`config.mk`:
```
export PLATFORM = asap7
export DESIGN_NAME = column_median3_filter
export DESIGN_NICKNAME = d
export VERILOG_FILES = /design/src/rtl/column_median3_filter.sv
export SDC_FILE = /design/constraint.sdc
export NUM_CORES = 1
export LEC_CHECK = 0
export ABC_AREA = 1
export CAP_MARGIN = 40
export CORE_MARGIN = 1.5
export CORE_UTILIZATION = 59
export CORNER = WC
export CTS_CLUSTER_DIAMETER = 10
export DETAILED_ROUTE_END_ITERATION = 7
export DONT_BUFFER_PORTS = 1
export PLACE_DENSITY = 0.8
export SLEW_MARGIN = 20
export SYNTH_ARGS = -nofsm -noshare
export SYNTH_HDL_FRONTEND = slang
export SYNTH_SLANG_ARGS = --single-unit
```
`constraint.sdc`:
```
# times in ps, capacitances in fF
create_clock -name clk -period 1210 [get_ports clk]
set_input_delay 121 -clock clk [delete_from_list [all_inputs] [get_ports clk]]
set_output_delay 121 -clock clk [all_outputs]
set_load 1 [all_outputs]
```
`src/rtl/column_median3_filter.sv`:
```
// column_median3_filter: vertical 3-tap median over a column-major stream with edge replication and column/frame markers
module column_median3_filter #(
  parameter int width = 120,
  parameter int height = 240,
  parameter int data_width = 21
) (
  input  logic                  clk,
  input  logic                  reset,
  input  logic [data_width-1:0] in_data,
  input  logic                  in_valid,
  input  logic                  filter_en,
  output logic [data_width-1:0] out_data,
  output logic                  out_valid,
  output logic                  out_col_start,
  output logic                  out_frame_end
);
  localparam int rw = height > 1 ? $clog2(height) : 1;
  localparam int cw = width > 1 ? $clog2(width) : 1;
  logic [rw-1:0] in_row;
  logic [cw-1:0] in_col;
  logic [data_width-1:0] prev1, prev2, flush_data, a, lo, hi, m2, med;
  logic en1, flush_pending, flush_last, last_row, last_col;
  assign last_row = in_row == rw'(height - 1);
  assign last_col = in_col == cw'(width - 1);
  always_comb begin
    a = in_row == rw'(1) ? prev1 : prev2;
    lo = a < prev1 ? a : prev1;
    hi = a < prev1 ? prev1 : a;
    m2 = hi < in_data ? hi : in_data;
    med = lo > m2 ? lo : m2;
  end
  always_ff @(posedge clk) begin
    if (reset) begin
      in_row <= '0;
      in_col <= '0;
      prev1 <= '0;
      prev2 <= '0;
      en1 <= 1'b0;
      flush_data <= '0;
      flush_pending <= 1'b0;
      flush_last <= 1'b0;
      out_data <= '0;
      out_valid <= 1'b0;
      out_col_start <= 1'b0;
      out_frame_end <= 1'b0;
    end else begin
      out_valid <= 1'b0;
      out_col_start <= 1'b0;
      out_frame_end <= 1'b0;
      flush_pending <= 1'b0;
      if (flush_pending) begin
        out_valid <= 1'b1;
        out_data <= flush_data;
        out_frame_end <= flush_last;
      end
      if (in_valid) begin
        prev2 <= prev1;
        prev1 <= in_data;
        en1 <= filter_en;
        in_row <= last_row ? '0 : in_row + 1'b1;
        if (last_row) in_col <= last_col ? '0 : in_col + 1'b1;
        if (in_row != '0) begin
          out_valid <= 1'b1;
          out_data <= en1 ? med : prev1;
          out_col_start <= in_row == rw'(1);
        end
        if (last_row) begin
          flush_pending <= 1'b1;
          flush_data <= in_data;
          flush_last <= last_col;
        end
      end
    end
  end
endmodule
```
* Word-level counts from Yosys, hierarchy flattened
Cells that the tools add are included.
Operators by class: add/subtract/negate cells 2, $mul 0, divide/modulo/power cells 0, $lt $le $gt $ge 3, eq/ne operators 3, shift operators 0, muxes and demuxes 15, bitwise operators 3, reduce and logical (&&, ||, !) cells 5
Operators with widths (count):
- $mux 21 | 9
- $lt 21x21->1 | 2
- $gt 21x21->1 | 1
- $add 8x1->8 const B | 1
- $eq 8x1->1 const B | 1
- $eq 8x8->1 const B | 1
- $mux 8 | 1
- $reduce_bool 8->1 | 1
- $add 7x1->7 const B | 1
- $eq 7x7->1 const B | 1
- $mux 7 | 1
- $mux 1 | 4
- $reduce_or 2->1 | 2
- $not 1->1 | 3
- $reduce_or 3->1 | 1
- $reduce_and 2->1 | 1
Word-level totals: flip-flop bits (word level) 105, bits in latches 0, bits in writable memories 0, memory bits (read-only) 0, input bits 25, output and inout bits 24, word-level logic and storage cells 43, memories kept 0

* Depth between registers and ports, before layout
Gate-level depths: netlist of run 1.
depth after elaboration 11, gate-level depth with buffers 40, gate-level depth less buffers 36

* Worst setup path after synthesis of run 1
No wires, ideal clock.
kind register to register, start register in_row[0], end register out_data[5], setup time 30.0 ps, arrival time 1186.4 ps, data required time 1180.0 ps, setup slack -6.4 ps, cell stages (with the launch flop) 39, path buffers 5, period minus slack after synthesis 1216.4 ps, cells stage by stage DFFHQNx1 INVx2 NAND2x1 NOR2x2 NAND2x2 BUFx6f BUFx4f NAND3x1 OAI21x1 INVx1 OAI21x1 AOI21x1 OAI21x1 NOR2x2 NAND2x1 NAND2x1 OAI21x1 NOR2x1 [3 not listed] NAND2x2 INVx2 BUFx3 BUFx4f OAI21x1 AOI21x1 NOR2x1 NOR2x1 NAND2x1 NOR2x1 OAI21x1 AOI21x1 OAI21x1 INVx2 BUFx4f NAND2x1 NAND2x1 AOI21x1
Between the ends: cells in the longest elaborated chain, start to end 11, elaborated cells on any way between the ends 13, classes of those cells order compare: 3; eq/ne: 1; mux: 8; reduce/logical: 1
RTL lines:
- from (decl) | line 19 | logic [rw-1:0] in_row;
- from (signal assigned) | line 60 | in_row <= last_row ? '0 : in_row + 1'b1;
- $eq 8x1->1 | line 26 | a = in_row == rw'(1) ? prev1 : prev2;
- $mux 21 | line 26
- $lt 21x21->1 | line 27, 28
- $mux 21 | line 28 | hi = a < prev1 ? prev1 : a;
- $lt 21x21->1 | line 29 | m2 = hi < in_data ? hi : in_data;
- $mux 21 | line 29
- $gt 21x21->1 | line 30 | med = lo > m2 ? lo : m2;
- $mux 21 | line 30
- $mux 21 | line 64 | out_data <= en1 ? med : prev1;
- $mux 21 * | line 62 | if (in_row != '0) begin
- $mux 21 * | line 56 | if (in_valid) begin
- to (signal assigned) | line 53 | out_data <= flush_data;
- to (signal assigned) | line 64
- to (decl) | line 12 | output logic [data_width-1:0] out_data,
Mark *: on every way between the ends. The rest lies on a longest branch, timed or not. A chain may end at the register's enable or synchronous reset.

* Worst setup path after layout of run 1
start register in_row[1], end register out_data[11]
Same word-level chain as after synthesis.

==> reports/metrics.yaml, run 1 <==
worst_setup_path:
  cp.required_ps: 1289
  worstPathArrival_ps: 1317
  end_kind: "register"
  cpMaxStageDelayCell: "DFFHQNx1"
  cp-start-kind: "register"
  path_max_fanout: 12
  crit_path_max_incr_delay_ps: 100
  critPathKind: "reg -> reg"
  reg2reg_depth: 37
cells_and_area:
  design_area_um2: 180
  multi_input_area_um2: 115
  fin_util_pct: 65.8
  nets: 1639
  area_growth_pct: 10.2
  drive_gt1_share_pct: 25.3
  finalNonFillerCells: 1741
  nFillCells: 1275
  regArea_um2: 30.6
  antenna_cells: 0
  final_cell_mix: "240 x NAND2x1, 208 x INVx1, 178 x AOI21x1"
  final_common_cell: "NAND2x1"
synth:
  netlist.top_cell.by_area: "DFFHQNx1"
  synth_seq_cells: 105
  syn_nets: 1548
  ys.warnings.count: 1
  yosysUniqueCellTypes: 31
  syn_area_um2: 163
  yosysSeqAreaShare_pct: 18.8
  syn_inst: 1523
  synth.avg_cell_area_um2: 0.107
  synthArstFlopShare_pct: 0
  synthFlopType: "DFFHQNx1"
  synth_area_leaders: "DFFHQNx1 19%, NAND2x1 13%, AOI21x1 13%"
  netlist.area_leader.share_pct: 18.8
clocking:
  clk_path_buf_depth: 2
  clk_latency_ps: 106
  clkSlewWorstSetupHoldPaths_ps: 57
  cts_root_buf: "BUFx4"
  numCtsBuffers: 9
  cts_htree_levels: 3
  cts_tree: "built"
  clock_sinks: 105
timing:
  hold_violations: 0
  slew_viol_final: 0
  slew_headroom_pct: 29.3
  finClkSkew_ps: 12.0
  max_freq_mhz: 808
  worst_pin_slew_ps: 226
  layout_min_cycle_time_ps: 1238
  rsz0062_at_grt: "true"
  fin_ws_ps: -28.0
  fin_crit_sh_pct: 102
  setup-violations-final: 20
  tns_ps: -511
route:
  ant_nets: 0
  drt_pass1_iterations: 4
  wl_um: 3500
  drtIter0Drc: 194
  post_drt_wl_per_cell_um: 2.01
  vias_per_cell: 7.29
  via_count: 12700
  drc: 0
global_route:
  grt_overflow: 0
  grt.total_usage_pct: 10.8
  grt_max_degree: 49
  grt_pass1_wl_um: 5580
  grt_pass1_vias: 11600
power_and_ir_drop:
  totalPowerFinal_mw: 0.372
  ir_drop_mv: 1.60
  power_density_mw_per_mm2: 2070
  leakagePower_nw: 2020
floorplan:
  core_um2: 273
  die_x_um: 19.6
  fp.dieH_um: 19.6
  num_rows: 61
  dieArea_um2: 385
  start_util_pct: 59.7
  io_pins: 49
placed_design:
  port_buffers: 0
  post_dp_cell_area_um2: 170
  place_hpwl_um: 2730
  dpl.cell_count: 1672
  place_congestion: 0.631
run_status:
  status: "finished with violations"
  violations: "negative setup slack"
hold_path:
  hold_path.class: "in -> reg"
  worstHoldPathCells: 1
run:
  maxCapViolCount: 0
[synthesized netlist by cell type, types with 2 or more instances]
library cell,n
BUFx4f,8
OAI22x1,5
XOR2x2,4
AOI22x1,3
BUFx2,83
NOR2x2,4
DFFHQNx1,105
OA21x2,152
INVx1,214
OR4x1,2
AOI211x1,2
NOR2x1,154
BUFx3,17
NAND2x2,2
INVx2,4
AND4x1,2
NAND2x1,250
AND3x1,32
AOI21x1,178
AND2x2,16
NOR3x1,21
NAND3x1,51
OR3x1,10
AO21x1,52
OAI21x1,126
AO22x1,21
[per-stage QoR]
| stage | setup WS, ps | hold slack, ps |
|---|---|---|
| CTS | -22.8 | 7.67 |
| global placement | -8.50 | 97.4 |
| global route | -74.0 | 2.26 |
| finish | -28.0 | 10.2 |
| floorplan | 1.82 | 92.2 |
| detailed placement | -30.9 | 97.9 |
[report_power, final]
group          switching [mW]  total (mW)  leakage [nW]  internal [mW]
Clock                  0.0325      0.0495          32.9         0.0169
Sequential            0.00335      0.0888           282         0.0852
Combinational           0.137       0.234          1710         0.0953
Total                   0.173       0.372          2020          0.197
[worst max-delay path: cells and delay by family (launching register included)]
kind / cells / cell delay, ps
simple gates: 20 / 553
buf+inv: 8 / 299
compound gates: 9 / 246
flops: 1 / 100
[sequential cells by signal, indices dropped and copies added, names as in the netlist]
name	cells
en1	1
flush_pending	1
prev2	21
prev1	21
out_col_start	1
flush_last	1
in_row	8
out_valid	1
out_frame_end	1
out_data	21
flush_data	21
in_col	7
[layer usage]
metal	vias to the layer above	routed length [um]	GRT usage (%)
M1	5124	-	-
M7	-	0	0
M5	0	78	2.10
M4	54	406	1.70
M6	0	0	0
M3	745	1750	22.6
M2	6777	1270	25.8
[final timing paths]
path                                        startpoint                           to  slack (ps)
worst max-delay path            in_row[1]$_SDFFE_PP0P_      out_data[11]$_SDFF_PP0_         -28
worst min-delay path                       in_data[14]  flush_data[14]$_SDFFE_PP0P_          10
worst max register to register  in_row[1]$_SDFFE_PP0P_      out_data[11]$_SDFF_PP0_         -28
worst min register to register  in_col[2]$_SDFFE_PP0P_       in_col[2]$_SDFFE_PP0P_          98
[cell families after synthesis]
kind of cell           count (synthesis)  synth area share, %
AO/OA/AOI/OAI                        541                 36.8
XOR/XNOR                               4                0.394
buffers and inverters                328                 11.2
flip-flops                           105                 18.8
AND/OR/NAND/NOR                      545                 32.7
[area by class of cell]
cell class	count	area share [%]
sequential	105	17.1
clock buffer	10	0.625
multi-input combinational	1091	64.1
inverter	218	5.40
tap	122	1.98
timing repair buffer	189	9.96
clock inverter	6	0.852
[what timing repair did]
action	4_1_cts	5_1_grt
cloned	5	1
pin swaps	16	27
setup endpoints to repair	20	20
endpoints found under the hold margin	1	0
hold buffers	1	0
setup buffers	29	16
gates resized for setup	47	18
Note: power is estimated with default switching activity, not from simulation.
==> run 2: changes to the inputs <==
--- a/config.mk
+++ b/config.mk
@@ -6,14 +6,15 @@
 export NUM_CORES = 1
 export LEC_CHECK = 0
 export ABC_AREA = 1
-export CAP_MARGIN = 40
 export CORE_MARGIN = 1.5
 export CORE_UTILIZATION = 59
 export CORNER = WC
 export CTS_CLUSTER_DIAMETER = 10
 export DETAILED_ROUTE_END_ITERATION = 7
 export DONT_BUFFER_PORTS = 1
+export MAX_ROUTING_LAYER = M5
 export PLACE_DENSITY = 0.8
+export SKIP_CTS_REPAIR_TIMING = 1
 export SLEW_MARGIN = 20
 export SYNTH_ARGS = -nofsm -noshare
 export SYNTH_HDL_FRONTEND = slang
==> run 2 against run 1 <==
  * The flow still finishes with violations (negative setup slack)
  * Power down 2.3%
  * Clock skew down 0.28 ps
  * Largest power group unchanged
  * Global-route usage is 2.6 points higher
  * Sequential power hardly changed
  * Die area stayed put
  * Cell count shrank 1.6%
  * Highest routed layer unchanged
  * Design area down 2.3%
  * Combinational power fell by 6%
  * Non-clock buffer count fell by 26
==> reports/metrics.yaml, run 2 (synthesis results as in run 1) <==
route:
  drc: 0
  wl_m3_um: 1640
  ant_nets: 0
  post_drt_wl_per_cell_um: 1.96
  drt-m2-wl_um: 1240
  vias_per_cell: 7.22
  via_count: 12400
  wl_m4_um: 404
  drt_pass1_iterations: 4
  wl_um: 3360
  drtIter0Drc: 176
worst_setup_path:
  critPathBufInv: 8
  reg2reg_depth: 37
  rr_endpoint: "out_data[18]$_SDFF_PP0_"
  path_max_fanout: 11
  worstPathArrival_ps: 1315
  crit_path_max_incr_delay_ps: 100
  reg2reg_from: "in_row[1]$_SDFFE_PP0P_"
  cp-start-kind: "register"
  crit_top_cell: "NAND2x1"
  critPathKind: "reg -> reg"
  regToRegSetupSlack_ps: -24
  crit_family: "simple AND/OR/NAND/NOR gates"
  cp.required_ps: 1290
  cpMaxStageDelayCell: "DFFHQNx1"
  end_kind: "register"
floorplan:
  start_util_pct: 59.7
  dieArea_um2: 385
  num_rows: 61
  core_um2: 273
  die_x_um: 19.6
  fp.dieH_um: 19.6
  io_pins: 49
clocking:
  clk_latency_ps: 105
  clk_path_buf_depth: 2
  cts_htree_levels: 3
  cts_tree: "built"
  cts_root_buf: "BUFx4"
  clock_sinks: 105
  clkSlewWorstSetupHoldPaths_ps: 57
  numCtsBuffers: 9
timing:
  rsz0062_at_grt: "true"
  tns_ps: -420
  max_freq_mhz: 810
  finClkSkew_ps: 11.7
  slew_headroom_pct: 27.8
  layout_min_cycle_time_ps: 1234
  fin_ws_ps: -24.4
  setup-violations-final: 20
  hold_violations: 0
  worst_pin_slew_ps: 231
  fin_crit_sh_pct: 102
  slew_viol_final: 0
hold_path:
  worstHoldPathCells: 1
  hold_path_end: "flush_data[14]$_SDFFE_PP0P_"
  min-delay-start: "in_data[14]"
  hold_path.class: "in -> reg"
global_route:
  grt_max_degree: 49
  grt_pass1_vias: 11200
  grt_overflow: 0
  grt.total_usage_pct: 13.5
  grt_pass1_wl_um: 5370
power_and_ir_drop:
  p_int_mw: 0.196
  ir_drop_mv: 1.46
  power_density_mw_per_mm2: 2070
  swShare_pct: 45.7
  power_frac_seq_pct: 24.4
  clkPwrFrac_pct: 14.8
  combPwrFrac_pct: 60.8
  power_switching_mw: 0.166
  leakagePower_nw: 1940
run_status:
  status: "finished with violations"
  violations: "negative setup slack"
cells_and_area:
  area_growth_pct: 7.62
  final_common_cell: "NAND2x1"
  antenna_cells: 0
  drive_gt1_share_pct: 23.3
  regArea_um2: 30.6
  multi_input_area_um2: 114
  final_cell_mix: "246 x NAND2x1, 211 x INVx1, 178 x AOI21x1"
  finalNonFillerCells: 1714
  nets: 1612
  nFillCells: 1340
placed_design:
  place_hpwl_um: 2710
  place_congestion: 0.695
  port_buffers: 0
  dp_slack_ps: -28.7
  dpl.cell_count: 1668
run:
  maxCapViolCount: 0
[run 2: area by class of cell]
| type | instances | area share, % |
|---|---|---|
| Tap cell | 122 | 2.03 |
| Clock buffer | 11 | 0.890 |
| Inverter | 218 | 5.50 |
| Multi-Input combinational cell | 1090 | 65.2 |
| Timing Repair Buffer | 163 | 8.38 |
| Sequential cell | 105 | 17.5 |
| Clock inverter | 5 | 0.574 |
[run 2: metrics by stage]
step	hold slack [ps]	total power, mW	utilization, %	cell area, um2
after floorplan	92.2	0.272	-	163
after global placement	97.0	0.300	61.9	169
after detailed placement	97.7	0.303	62.0	169
after CTS	-5.62	0.356	63.0	172
after global routing	5.33	0.377	64.2	175
final	13.8	0.363	64.2	175
[run 2: worst max path at each step]
stage	to	slack [ps]	from	cells past startpoint
finish	out_data[18]$_SDFF_PP0_	-24	in_row[1]$_SDFFE_PP0P_	37
global route	out_data[1]$_SDFF_PP0_	-82	in_row[1]$_SDFFE_PP0P_	37
CTS	out_data[1]$_SDFF_PP0_	-52	in_row[1]$_SDFFE_PP0P_	38
detailed placement	out_data[18]$_SDFF_PP0_	-29	in_row[1]$_SDFFE_PP0P_	38
global placement	out_data[17]$_SDFF_PP0_	-3	in_row[1]$_SDFFE_PP0P_	37
floorplan	out_data[5]$_SDFF_PP0_	2	in_row[0]$_SDFFE_PP0P_	38
[run 2: power by group through the flow]
stage | Sequential, mW | Clock (mW) | Combinational, mW
after global placement | 0.0920 | 0 | 0.208
after global routing | 0.0890 | 0.0568 | 0.231
after detailed placement | 0.0921 | 0 | 0.211
final | 0.0887 | 0.0539 | 0.221
after CTS | 0.0887 | 0.0550 | 0.212
after floorplan | 0.0909 | 0 | 0.181
[run 2: worst reg2reg max path: cells and delay by family (launching register included)]
kind                      cells  stage delay, ps
and+or+nand+nor              21             579
buffers and inverters         8             281
DFF                           1             100
AOI/OAI and AO/OA             7             197
xor gates and xnor gates      1              52
[run 2: routing by layer]
metal | vias up | share of wire, % | global-route usage, %
M4 | 51 | 12 | 1.61
M6 | 0 | 0 | -
M1 | 5072 | - | -
M5 | 0 | 2.3 | 2.14
M7 | - | 0 | -
M3 | 688 | 49 | 20.9
M2 | 6572 | 37 | 25.3
==> run 3: changes to the inputs <==
--- a/config.mk
+++ b/config.mk
@@ -13,7 +13,7 @@
 export DETAILED_ROUTE_END_ITERATION = 7
 export DONT_BUFFER_PORTS = 1
 export MAX_ROUTING_LAYER = M5
-export PLACE_DENSITY = 0.8
+export PLACE_DENSITY = 0.91
 export SKIP_CTS_REPAIR_TIMING = 1
 export SLEW_MARGIN = 20
 export SYNTH_ARGS = -nofsm -noshare
==> run 3 against run 2 <==
  * Critical path depth unchanged
  * Power increased by 5.1%
  * Largest power group unchanged
  * Register-to-register slack got worse by 72 ps
  * Core utilization increased by 1.6 points
  * The flow still finishes with violations (negative setup slack)
==> reports/metrics.yaml, run 3 (synthesis results as in run 1) <==
worst_setup_path:
  critPathKind: "reg -> reg"
  cp.required_ps: 1309
  crit_path_max_incr_delay_ps: 92
  worstPathArrival_ps: 1405
  crit_top_cell: "NAND2x1"
  end_kind: "register"
  crit_family: "simple AND/OR/NAND/NOR gates"
  path_max_fanout: 17
  cp-start-kind: "register"
  critPathBufInv: 7
  cpMaxStageDelayCell: "DFFHQNx1"
global_route:
  grt_pass1_vias: 11600
  grt_pass1_wl_um: 5510
  grt_max_degree: 49
  grt.total_usage_pct: 13.8
  grt_overflow: 0
clocking:
  clock_sinks: 105
  numCtsBuffers: 9
  clk_path_buf_depth: 2
  cts_root_buf: "BUFx4"
  clkSlewWorstSetupHoldPaths_ps: 60
  cts_tree: "built"
  clk_latency_ps: 107
  cts_htree_levels: 3
run_status:
  violations: "negative setup slack"
  status: "finished with violations"
power_and_ir_drop:
  power_frac_seq_pct: 23.2
  clkPwrFrac_pct: 12.2
  ir_drop_mv: 2.19
  leakagePower_nw: 2020
  power_switching_mw: 0.184
  combPwrFrac_pct: 64.6
  p_int_mw: 0.196
  power_density_mw_per_mm2: 2130
  swShare_pct: 48.3
timing:
  finClkSkew_ps: 12.8
  layout_min_cycle_time_ps: 1306
  max_freq_mhz: 766
  slew_headroom_pct: 21.9
  hold_violations: 0
  slew_viol_final: 0
  fin_crit_sh_pct: 108
  setup-violations-final: 20
  worst_pin_slew_ps: 250
  rsz0062_at_grt: "true"
  fin_ws_ps: -96.1
  fin_hold_ws_ps: 9.68
floorplan:
  dieArea_um2: 385
  fp.dieH_um: 19.6
  die_x_um: 19.6
  start_util_pct: 59.7
  num_rows: 61
  core_um2: 273
  io_pins: 49
route:
  drt-m2-wl_um: 1230
  via_count: 14100
  wl_m4_um: 594
  drtIter0Drc: 246
  drt_pass1_iterations: 4
  post_drt_wl_per_cell_um: 2.46
  vias_per_cell: 8.11
  ant_nets: 0
  wl_um: 4270
  drc: 0
  wl_m3_um: 2250
run:
  maxCapViolCount: 0
cells_and_area:
  area_growth_pct: 10.3
  finalNonFillerCells: 1735
  final_common_cell: "NAND2x1"
  final_cell_mix: "221 x NAND2x1, 208 x INVx1, 178 x AOI21x1"
  nets: 1633
  drive_gt1_share_pct: 26.3
  antenna_cells: 0
  fin_util_pct: 65.8
placed_design:
  port_buffers: 0
  dpl.cell_count: 1662
  place_congestion: 0.725
  place_hpwl_um: 2710
  dp_slack_ps: -22.5
hold_path:
  hold_path.class: "in -> reg"
## run 3: cell type report
type	instances	area (um2)
multi-input cells	1090	116
clock buffers	10	0.991
flip-flops and latches	105	30.6
clock inverters	6	1.31
well taps	122	3.56
fillers	894	93.3
repair buffers	184	17.3
inverters	218	9.70
## run 3: through the flow
stage               area, um2  TNS, ps  total power [mW]
floorplan                 163        0             0.272
global placement          169    -11.0             0.299
detailed placement        169     -375             0.303
CTS                       171     -625             0.347
global route              180    -2235             0.390
finish                    180    -1726             0.382
## run 3: power groups by stage
stage | Sequential, mW | Clock [mW] | Combinational [mW]
2_1_floorplan | 0.0909 | 0 | 0.181
3_3_place_gp | 0.0918 | 0 | 0.207
3_5_place_dp | 0.0919 | 0 | 0.211
4_1_cts | 0.0884 | 0.0459 | 0.212
5_1_grt | 0.0889 | 0.0480 | 0.253
6_report | 0.0887 | 0.0465 | 0.247
## run 3: per-layer routing
layer / up-vias / track usage [%] / part of all wire [%]
M4: 173 / 1.83 / 14
M3: 1317 / 23.0 / 53
M6: 0 / - / 0
M5: 0 / 2.27 / 4.5
M2: 7469 / 23.8 / 29
M1: 5113 / - / -
M7: - / - / 0
## run 3: path summary, 6_finish.rpt
| kind | from | end | slack (ps) | cells past startpoint |
|---|---|---|---|---|
| setup / recovery | in_row[1]$_SDFFE_PP0P_ | out_data[4]$_SDFF_PP0_ | -96 | 37 |
| hold / removal | in_data[19] | flush_data[19]$_SDFFE_PP0P_ | 10 | 1 |
| setup reg to reg | in_row[1]$_SDFFE_PP0P_ | out_data[4]$_SDFF_PP0_ | -96 | 37 |
| hold reg to reg | in_col[2]$_SDFFE_PP0P_ | in_col[2]$_SDFFE_PP0P_ | 97 | 2 |
